## config.mk

```make
export PLATFORM = asap7
export DESIGN_NAME = serial_sub
export DESIGN_NICKNAME = d
export VERILOG_FILES = /design/src/rtl/sub_pkg.sv /design/src/rtl/full_sub_1.sv /design/src/rtl/serial_sub.sv
export SDC_FILE = /design/constraint.sdc
export NUM_CORES = 1
export LEC_CHECK = 0
export ABC_AREA = 1
export BUFFER_PORTS_ARGS = -buffer_cell BUFx2_ASAP7_75t_R
export CORE_MARGIN = 2.5
export CORE_UTILIZATION = 50
export CORNER = TC
export CTS_CLUSTER_DIAMETER = 10
export DETAILED_ROUTE_END_ITERATION = 6
export GPL_TIMING_DRIVEN = 0
export PLACE_DENSITY = 0.72
export SYNTH_ARGS = -nofsm -noshare
export SYNTH_HDL_FRONTEND = slang
export SYNTH_SLANG_ARGS = --single-unit
```

## constraint.sdc

```tcl
# times in ps, capacitances in fF
create_clock -name clk -period 190 [get_ports clk]
set_clock_uncertainty 5 [all_clocks]
set_input_delay 19 -clock clk [delete_from_list [all_inputs] [get_ports clk]]
set_output_delay 19 -clock clk [all_outputs]
set_load 10 [all_outputs]
```

## src/rtl/sub_pkg.sv

```systemverilog
// Shared constants for the bit-serial subtractor: default operand width and FSM state encoding.
package sub_pkg;

  localparam int unsigned DEFAULT_WIDTH = 4;

  localparam logic ST_IDLE  = 1'b0;
  localparam logic ST_SHIFT = 1'b1;

  typedef enum logic {
    StIdle  = ST_IDLE,
    StShift = ST_SHIFT
  } state_e;

endpackage

```

## src/rtl/full_sub_1.sv

```systemverilog
// One-bit full subtractor: diff = a - b - bin, with borrow out.
module full_sub_1 (
  input  logic bin,
  input  logic a,
  input  logic b,
  output logic diff,
  output logic bout
);

  assign diff = a ^ b ^ bin;
  assign bout = (~a & b) | (~a & bin) | (b & bin);

endmodule

```

## src/rtl/serial_sub.sv

```systemverilog
// Bit-serial unsigned subtractor: DIFF = A - B - BIN, one bit per clock, start/busy/done handshake.
module serial_sub
  import sub_pkg::*;
#(
  parameter int unsigned WIDTH = DEFAULT_WIDTH
) (
  input  logic             clk,
  input  logic             rst_n,
  input  logic             start,
  input  logic [WIDTH-1:0] A,
  input  logic [WIDTH-1:0] B,
  input  logic             BIN,
  output logic             busy,
  output logic             done,
  output logic [WIDTH-1:0] DIFF,
  output logic             BOUT
);

  localparam int unsigned CntW = $clog2(WIDTH);
  localparam logic [CntW-1:0] CntLast = CntW'(WIDTH - 1);

  state_e           state_q;
  logic [WIDTH-1:0] a_sh_q, b_sh_q;
  logic [WIDTH-2:0] d_sh_q, d_sh_d;
  logic             borrow_q;
  logic [CntW-1:0]  cnt_q;
  logic             busy_q, done_q, bout_q;
  logic [WIDTH-1:0] diff_q;
  logic             d_w, bo_w;

  full_sub_1 u_full_sub (
    .bin  (borrow_q),
    .a    (a_sh_q[0]),
    .b    (b_sh_q[0]),
    .diff (d_w),
    .bout (bo_w)
  );

  // Partial result fills from the MSB side; the final bit is merged straight into DIFF.
  assign d_sh_d = (WIDTH-1)'({d_w, d_sh_q} >> 1);

  always_ff @(posedge clk or negedge rst_n) begin
    if (!rst_n) begin
      state_q  <= StIdle;
      a_sh_q   <= '0;
      b_sh_q   <= '0;
      d_sh_q   <= '0;
      borrow_q <= 1'b0;
      cnt_q    <= '0;
      busy_q   <= 1'b0;
      done_q   <= 1'b0;
      diff_q   <= '0;
      bout_q   <= 1'b0;
    end else begin
      unique case (state_q)
        StIdle: begin
          done_q <= 1'b0;
          if (start) begin
            a_sh_q   <= A;
            b_sh_q   <= B;
            borrow_q <= BIN;
            cnt_q    <= '0;
            busy_q   <= 1'b1;
            state_q  <= StShift;
          end
        end
        StShift: begin
          a_sh_q   <= a_sh_q >> 1;
          b_sh_q   <= b_sh_q >> 1;
          d_sh_q   <= d_sh_d;
          borrow_q <= bo_w;
          if (cnt_q == CntLast) begin
            diff_q  <= {d_w, d_sh_q};
            bout_q  <= bo_w;
            done_q  <= 1'b1;
            busy_q  <= 1'b0;
            state_q <= StIdle;
          end else begin
            cnt_q <= cnt_q + CntW'(1);
          end
        end
        default: state_q <= StIdle;
      endcase
    end
  end

  assign busy = busy_q;
  assign done = done_q;
  assign DIFF = diff_q;
  assign BOUT = bout_q;

endmodule

```

==> flow_summary.json, run 1 <==
{
  "status": "finished, violations left",
  "violations": "setup timing",
  "drt-total-wl_um": 331,
  "die_area_sq_um": 113.9,
  "m4WireLength_um": 22,
  "via_count": 1165,
  "ant_nets": 0,
  "min_period_ps": 199.0,
  "wl_m3_um": 169,
  "yosysSeqAreaShare_pct": 51.81,
  "clkTransAtPathRegs_ps": 37,
  "hold_path.class": "in2async",
  "cpMaxStageDelayCell": "DFFASRHQNx1",
  "worst_slew_pin_slew_ps": 97.64,
  "core_sq_um": 30.33,
  "intPower_uw": 512.1,
  "max_cap_viol_count": 0,
  "final_layout_size_suffix_gt1_share_pct": 44.09,
  "grt_start_max_net_pins": 23,
  "fin_setup_tns_ps": -22.12,
  "cts_buffers": 3,
  "ys_ff_latch": 22,
  "clock_latency_ps": 48,
  "cts-root-buf": "BUFx2",
  "portBuffers": 17,
  "die_x_um": 10.67,
  "final_core_util_pct": 80.29,
  "crit_type": "reg2reg",
  "m2_length_um": 116,
  "grt_pass1_vias": 1129,
  "p_clk_share_pct": 8.3,
  "drv_slew": 0,
  "synthToLayoutAreaGrowth_pct": 51.27,
  "ios": 19,
  "arrival_ps": 225,
  "crit_required_ps": 216,
  "drtIter0Drc": 18,
  "crit_chain": "INVx2, FAx1, BUFx3, NAND3x1, NAND2x1",
  "core.rowCount": 20,
  "fin_crit_sh_pct": 104.8,
  "p_sw_uw": 392.1,
  "layout_common_cells": "BUFx2 (33), DFFASRHQNx1 (22), TIEHIx1 (22)",
  "syn-cell-area_sq_um": 16.10,
  "num_antenna_cells": 0,
  "ir_drop_uv": 27690,
  "die_y_um": 10.67,
  "worst-path-buf-inv": 2,
  "crit_path_max_fanout": 2,
  "fin_hold_ws_ps": 2.549,
  "ctsLongestPathBuffers": 2,
  "setup_slack_ps": -9.047,
  "clock_sinks": 22,
  "viasPerCell": 5.155,
  "p_leak_uw": 0.01726,
  "htree_levels": 1,
  "syn_avg_cell_area_sq_um": 0.1504,
  "final_nets": 200,
  "cts_tree": "built",
  "grt_usage_pct": 3.590,
  "final_common_cell": "BUFx2",
  "critPathLaunchType": "register",
  "setup_viol": 5,
  "max_slew_margin_pct": 69.49,
  "hold_viol_final": 0,
  "power.density_nw_per_um2": 37140,
  "critPathTopFamily": "flip-flops",
  "switching_share_pct": 43.37,
  "yosys_warnings": 1,
  "place_congestion": 0.4650,
  "p_comb_share_pct": 62.2,
  "drc": 0,
  "hpwl_um": 221.3,
  "ys_types": 19,
  "grt_pass1_wl_um": 530,
  "start_util_pct": 53.08,
  "overflow": 0,
  "seqPwrFrac_pct": 29.5,
  "synthCells": 107,
  "fmax_mhz": 5024,
  "max_stage_delay_ps": 73,
  "cp-end-kind": "register",
  "wire_per_inst_um": 1.465,
  "rsz0062_at_grt": "true",
  "dr.pass1.iters": 4
}
cell families after synthesis:
kind of cell             Yosys count  synth area share [%]
AO/OA/AOI/OAI                     22                 15.58
adder cells (fa/ha/maj)            1                 1.268
buffers and inverters             22                 8.605
flip-flops                        22                 51.81
other                              1                0.2717
AND/OR/NAND/NOR                   39                 22.46
cells in the mapped netlist (all sizes together):
| master | number | share of area (%) |
|---|---|---|
| AND2 | 4 | 2.2 |
| INV | 18 | 5.0 |
| FA | 1 | 1.3 |
| AO21 | 3 | 1.6 |
| OR3 | 7 | 3.8 |
| BUF | 4 | 3.6 |
| DFFASRHQN | 22 | 52 |
| OAI21 | 9 | 6.5 |
| TIEHI | 1 | 0.27 |
| OAI22 | 2 | 1.8 |
| AOI21 | 6 | 4.3 |
| OA21 | 2 | 1.3 |
| NOR2 | 12 | 6.5 |
| NAND3 | 2 | 2.0 |
| NAND2 | 14 | 8.0 |
worst min-delay path, delay by kind of cell:
family                 cells  cell delay, ps
buffers and inverters      3              77
state kept, by name, indices dropped and copies added, names as in the netlist:
signal    flops
BOUT          1
DIFF          4
a_sh_q        4
b_sh_q        4
borrow_q      1
busy          1
cnt_q         2
d_sh_q        3
done          1
state_q       1
layout make-up:
type / count / area, sq um
sequential: 22 / 8.340
tap: 40 / 1.166
tie: 22 / 0.9623
buffer: 4 / 0.6124
inverter: 18 / 0.8602
timing repair buffer: 54 / 4.986
multi-input combinational: 62 / 7.028
fill: 137 / 5.978
clock buffer: 4 / 0.3937
through the flow:
step,cells,instance area [sq um],setup WS [ps],total power (uW)
after global placement,185,19.60,-15.11,657.8
final,226,24.35,-9.047,904.2
after floorplan,128,17.19,-3.088,604.3
after CTS,216,22.42,-12.60,807.4
after detailed placement,185,19.60,-14.58,663.2
after global routing,226,24.35,-17.92,935.2
power groups by stage:
stage | Combinational [uW] | Sequential (uW) | Clock [uW]
floorplan | 339 | 265 | 0
global placement | 390 | 268 | 0
detailed placement | 393 | 270 | 0
CTS | 469 | 263 | 76.0
global route | 585 | 271 | 78.9
finish | 562 | 267 | 74.9
path summary, 6_finish.rpt:
kind / from / to / slack (ps) / cells past startpoint
worst max-delay path: b_sh_q[0] / DIFF[3] / -9 / 5
max in group asynchronous: rst_n / a_sh_q[1] / 148 / 3
worst min-delay path: rst_n / done / 3 / 3
min in group clk: start / b_sh_q[2] / 10 / 4
worst max register to register: b_sh_q[0] / DIFF[3] / -9 / 5
worst min register to register: BOUT / BOUT / 49 / 1
repair_timing:
item	in CTS	in global routing
setup buffers	7	10
hold endpoints to repair	32	0
cloned	1	0
hold buffers	19	0
endpoints found under the setup margin	22	24
resized for setup	11	22
pin swaps	1	12
metal layers:
metal	vias to the layer above	GRT usage (%)	share of wire [%]
M7	-	0	0
M4	17	1.178	6.6
M5	0	1.949	6.6
M6	0	0	0
M3	60	6.962	51
M1	464	-	-
M2	624	7.484	35
(Power assumes the default switching activity.)
==> run 2, diff against run 1 <==
--- a/config.mk
+++ b/config.mk
@@ -7,7 +7,7 @@
 export LEC_CHECK = 0
 export ABC_AREA = 1
 export BUFFER_PORTS_ARGS = -buffer_cell BUFx2_ASAP7_75t_R
-export CORE_MARGIN = 2.5
+export CORE_MARGIN = 0.5
 export CORE_UTILIZATION = 50
 export CORNER = TC
 export CTS_CLUSTER_DIAMETER = 10
==> run 2 against run 1 <==
The flow still finishes with violations (setup timing). Register-to-register slack got worse by 2 ps. Utilization decreased by 3.2 points. Worst hold slack got worse by 0.35 ps. Sequential share of layout area increased by 1.4 points. Critical path depth unchanged. Worst setup slack got worse by 2.4 ps. Largest power group unchanged. First-iteration DRC count increased by 11%. Combinational power decreased by 8.4%. Clock-buffer cell count decreased by 1. Non-clock buffer count decreased by 3.
==> flow_summary.json, run 2 (same netlist as run 1, synthesis figures left out) <==
{
  "ctsLongestPathBuffers": 2,
  "die_y_um": 6.673,
  "final_layout_size_suffix_gt1_share_pct": 41.76,
  "cts-root-buf": "BUFx2",
  "viasPerCell": 5.230,
  "min_period_ps": 201.5,
  "final_common_cell": "BUFx2",
  "clock_sinks": 22,
  "setup_viol": 6,
  "hold_viol_final": 0,
  "crit_type": "reg2reg",
  "core_sq_um": 30.33,
  "htree_levels": 1,
  "critPathLaunchType": "register",
  "dr.pass1.iters": 2,
  "num_antenna_cells": 0,
  "cp-end-kind": "register",
  "final_nets": 197,
  "ant_nets": 0,
  "hpwl_um": 175.5,
  "grt_usage_pct": 8.519,
  "layout.cells.non_filler": 222,
  "p_leak_uw": 0.01577,
  "via_count": 1161,
  "clkTransAtPathRegs_ps": 34,
  "drv_slew": 0,
  "fin_crit_sh_pct": 106.0,
  "power.density_nw_per_um2": 35720,
  "core.rowCount": 20,
  "drtIter0Drc": 20,
  "wire_per_inst_um": 1.239,
  "fmax_mhz": 4964,
  "start_util_pct": 53.08,
  "fin_setup_tns_ps": -23.50,
  "ios": 19,
  "hold_path.class": "in2async",
  "portBuffers": 17,
  "arrival_ps": 226,
  "grt_start_max_net_pins": 23,
  "ir_drop_uv": 22220,
  "crit_required_ps": 214,
  "die_area_sq_um": 44.53,
  "overflow": 0,
  "max_slew_margin_pct": 68.26,
  "drc": 0,
  "max_cap_viol_count": 0,
  "status": "finished, violations left",
  "placed_cells": 185,
  "grt_pass1_wl_um": 459,
  "rsz0062_at_grt": "true",
  "cts_buffers": 3,
  "drt-total-wl_um": 275,
  "layout_common_cells": "BUFx2 (33), DFFASRHQNx1 (22), TIEHIx1 (22)",
  "cts_tree": "built",
  "clock_latency_ps": 46,
  "setup_slack_ps": -11.45,
  "die_x_um": 6.673,
  "reg2regPathDepth": 5,
  "grt_pass1_vias": 1132,
  "worst_slew_pin_slew_ps": 101.6,
  "place_congestion": 0.4887,
  "crit_path_max_fanout": 2,
  "violations": "setup timing",
  "synthToLayoutAreaGrowth_pct": 45.20
}
## run 2: cell count changes in the layout (fill, tap and decap cells not counted), sizes merged
cell | before | now
BUF | 62 | 58
## run 2: what timing repair did
item                                    in CTS  in global routing
endpoints found under the hold margin       31                  0
hold buffers                                19                  0
setup buffers                                6                  6
gates resized for setup                     12                 18
cloned                                       2                  1
endpoints found under the setup margin      22                 22
pin swaps                                    2                  9
## run 2: through the flow
step	hold WS [ps]	setup WS [ps]	cell area (sq um)	power, uW	utilization, %
after global placement	31.70	-14.47	19.60	654.3	64.62
after detailed placement	31.39	-15.52	19.60	659.4	64.62
final	2.202	-11.45	23.37	834.9	77.07
after CTS	4.335	-13.37	22.15	778.7	73.03
after floorplan	-7.163	-3.088	17.19	604.3	-
after global routing	4.747	-19.97	23.37	867.2	77.07
## run 2: layer usage
metal,routed length (um),global-route usage (%)
M4,22,2.142
M3,143,17.30
M5,8,3.297
M2,100,19.41
M6,0,0
M7,0,0
## run 2: power breakdown
part / internal (uW) / total, uW / switching [uW]
Combinational: 230 / 515 / 285
Sequential: 216 / 266 / 49.5
Clock: 16.6 / 54.0 / 37.4
## run 2: worst paths after layout
| kind | end | startpoint | slack (ps) |
|---|---|---|---|
| max in group asynchronous | a_sh_q[1] | rst_n | 145 |
| hold reg to reg | DIFF[2] | DIFF[2] | 50 |
| setup reg to reg | DIFF[3] | borrow_q | -11 |
| hold / removal | b_sh_q[1] | rst_n | 2 |
| min in group clk | b_sh_q[1] | start | 10 |
| setup / recovery | DIFF[3] | borrow_q | -11 |
## run 2: cell type report
| type | instances | area [sq um] |
|---|---|---|
| multi-input combinational | 62 | 6.794 |
| timing repair buffer | 51 | 4.374 |
| buffer | 4 | 0.6415 |
| clock buffer | 3 | 0.2187 |
| fill | 157 | 6.955 |
| tie | 22 | 0.9623 |
| inverter | 18 | 0.8748 |
| sequential | 22 | 8.340 |
| tap | 40 | 1.166 |
## run 2: worst max-delay path: stages (launching register included)
cell,delay (ps)
DFFASRHQNx1,71
INVx2,16
FAx1,41
BUFx3,27
NAND3x1,11
NAND2x1,13
==> run 3, diff against run 2 <==
--- a/config.mk
+++ b/config.mk
@@ -7,7 +7,6 @@
 export LEC_CHECK = 0
 export ABC_AREA = 1
 export BUFFER_PORTS_ARGS = -buffer_cell BUFx2_ASAP7_75t_R
-export CORE_MARGIN = 0.5
 export CORE_UTILIZATION = 50
 export CORNER = TC
 export CTS_CLUSTER_DIAMETER = 10
==> run 3 against run 2 <==
The flow still finishes with violations (setup timing). Sequential cell count stayed put. Global-route usage is 1.9 points lower. Die area is 32% higher. Critical endpoint unchanged. Register-to-register slack better by 4 ps.
==> flow_summary.json, run 3 (same netlist as run 1, synthesis figures left out) <==
{
  "status": "finished, violations left",
  "violations": "setup timing",
  "start_util_pct": 53.08,
  "min_period_ps": 197.6,
  "crit_type": "reg2reg",
  "num_antenna_cells": 0,
  "critPathLaunchType": "register",
  "layout_common_cells": "BUFx2 (32), DFFASRHQNx1 (22), TIEHIx1 (22)",
  "final_core_util_pct": 80.48,
  "reg2reg_setup_slack_ps": -8,
  "ir_drop_uv": 25960,
  "setup_slack_ps": -7.563,
  "via_count": 1205,
  "core.rowCount": 20,
  "worst-path-buf-inv": 2,
  "critPathTopFamily": "flip-flops",
  "drtIter0Drc": 22,
  "fin_hold_ws_ps": 1.856,
  "setup_viol": 13,
  "overflow": 0,
  "r2r-end": "DIFF[3]",
  "cts_buffers": 3,
  "crit_path_max_fanout": 2,
  "worst_slew_pin_slew_ps": 97.35,
  "m2_length_um": 104,
  "wire_per_inst_um": 1.278,
  "ios": 19,
  "core_sq_um": 30.33,
  "max_stage_delay_ps": 72,
  "final_layout_size_suffix_gt1_share_pct": 43.68,
  "final_common_cell": "BUFx2",
  "fmax_mhz": 5062,
  "clock_sinks": 22,
  "viasPerCell": 5.239,
  "ant_nets": 0,
  "cp-end-kind": "register",
  "die_x_um": 7.673,
  "ctsLongestPathBuffers": 2,
  "p_leak_uw": 0.01743,
  "htree_levels": 1,
  "hold_path.class": "in2async",
  "drc": 0,
  "wl_m3_um": 150,
  "synthToLayoutAreaGrowth_pct": 51.63,
  "power.density_nw_per_um2": 37050,
  "grt_pass1_vias": 1160,
  "crit_chain": "INVx2, FAx1, BUFx3, NAND3x1, NAND2x1",
  "finalInstanceArea_sq_um": 24.41,
  "cts-root-buf": "BUFx2",
  "m4WireLength_um": 25,
  "placed_area_sq_um": 19.60,
  "place_congestion": 0.4867,
  "grt_usage_pct": 6.575,
  "hold_viol_final": 0,
  "r2r-start": "b_sh_q[0]",
  "clkTransAtPathRegs_ps": 38,
  "final_nets": 204,
  "cts_tree": "built",
  "crit_required_ps": 218,
  "fin_crit_sh_pct": 104.0,
  "reg2regPathDepth": 5,
  "dr.pass1.iters": 2,
  "power_uw": 904.4,
  "clock_latency_ps": 48,
  "drt-total-wl_um": 294,
  "grt_start_max_net_pins": 23,
  "die_area_sq_um": 58.87,
  "grt_pass1_wl_um": 495,
  "die_y_um": 7.673,
  "max_cap_viol_count": 0,
  "hpwl_um": 189.9,
  "drv_slew": 0,
  "arrival_ps": 225,
  "fillers": 147,
  "max_slew_margin_pct": 69.58,
  "cpMaxStageDelayCell": "DFFASRHQNx1",
  "fin_setup_tns_ps": -55.78,
  "rsz0062_at_grt": "true",
  "portBuffers": 17
}
==> run 3: cell count changes in the layout (fill, tap and decap cells not counted), sizes merged <==
cell,before,now
INV,18,19
BUF,58,65
==> run 3: worst max-delay path by stage <==
stage                           end  startpoint  depth (start not counted)
after floorplan           a_sh_q[0]     state_q                          4
after global placement      DIFF[3]   b_sh_q[0]                          4
after detailed placement   borrow_q     state_q                          4
after CTS                   DIFF[3]   b_sh_q[0]                          5
after global routing        DIFF[3]    borrow_q                          5
final                       DIFF[3]   b_sh_q[0]                          5
==> run 3: routing by layer <==
layer	part of all wire (%)	global-route usage (%)	up-vias
M7	0	0	-
M6	0	0	0
M5	4.4	2.958	0
M4	8.5	1.908	15
M3	51	13.45	63
M2	35	13.90	655
M1	-	-	472
==> run 3: layout make-up <==
class	instances	area, sq um	area share, %
sequential	22	8.340	34.17
multi-input combinational	62	6.619	27.12
timing repair buffer	58	5.468	22.40
tap	40	1.166	4.779
tie	22	0.9623	3.943
inverter	18	0.9185	3.763
buffer	4	0.6415	2.628
clock buffer	3	0.2187	0.8961
clock inverter	1	0.07290	0.2987
==> run 3: repair_timing <==
action                                  CTS  global route
pin swaps                                 3             5
gates cloned                              1             1
hold buffers                             19             0
endpoints found under the hold margin    33             0
resized for setup                        17            22
setup buffers                            15             6
endpoints found under the setup margin   22            22
==> run 3: worst register-to-register path, stage by stage, from the launching register on <==
cell and delay [ps]:
DFFASRHQNx1 72, INVx2 15, FAx1 40, BUFx3 26, NAND3x1 11, NAND2x1 13
==> run 3: metrics by stage <==
stage               worst slack [ps]  instances
floorplan                     -3.088        128
global placement              -14.47        185
detailed placement            -15.04        185
CTS                           -12.69        224
global route                  -16.64        230
finish                        -7.563        230
==> run 3: power by group <==
group	internal, uW	switching [uW]	leakage [uW]
registers	216	45.7	0.00369
logic	282	300	0.0135
clock network	18.6	42.9	0.000281
total	516	388	0.0174
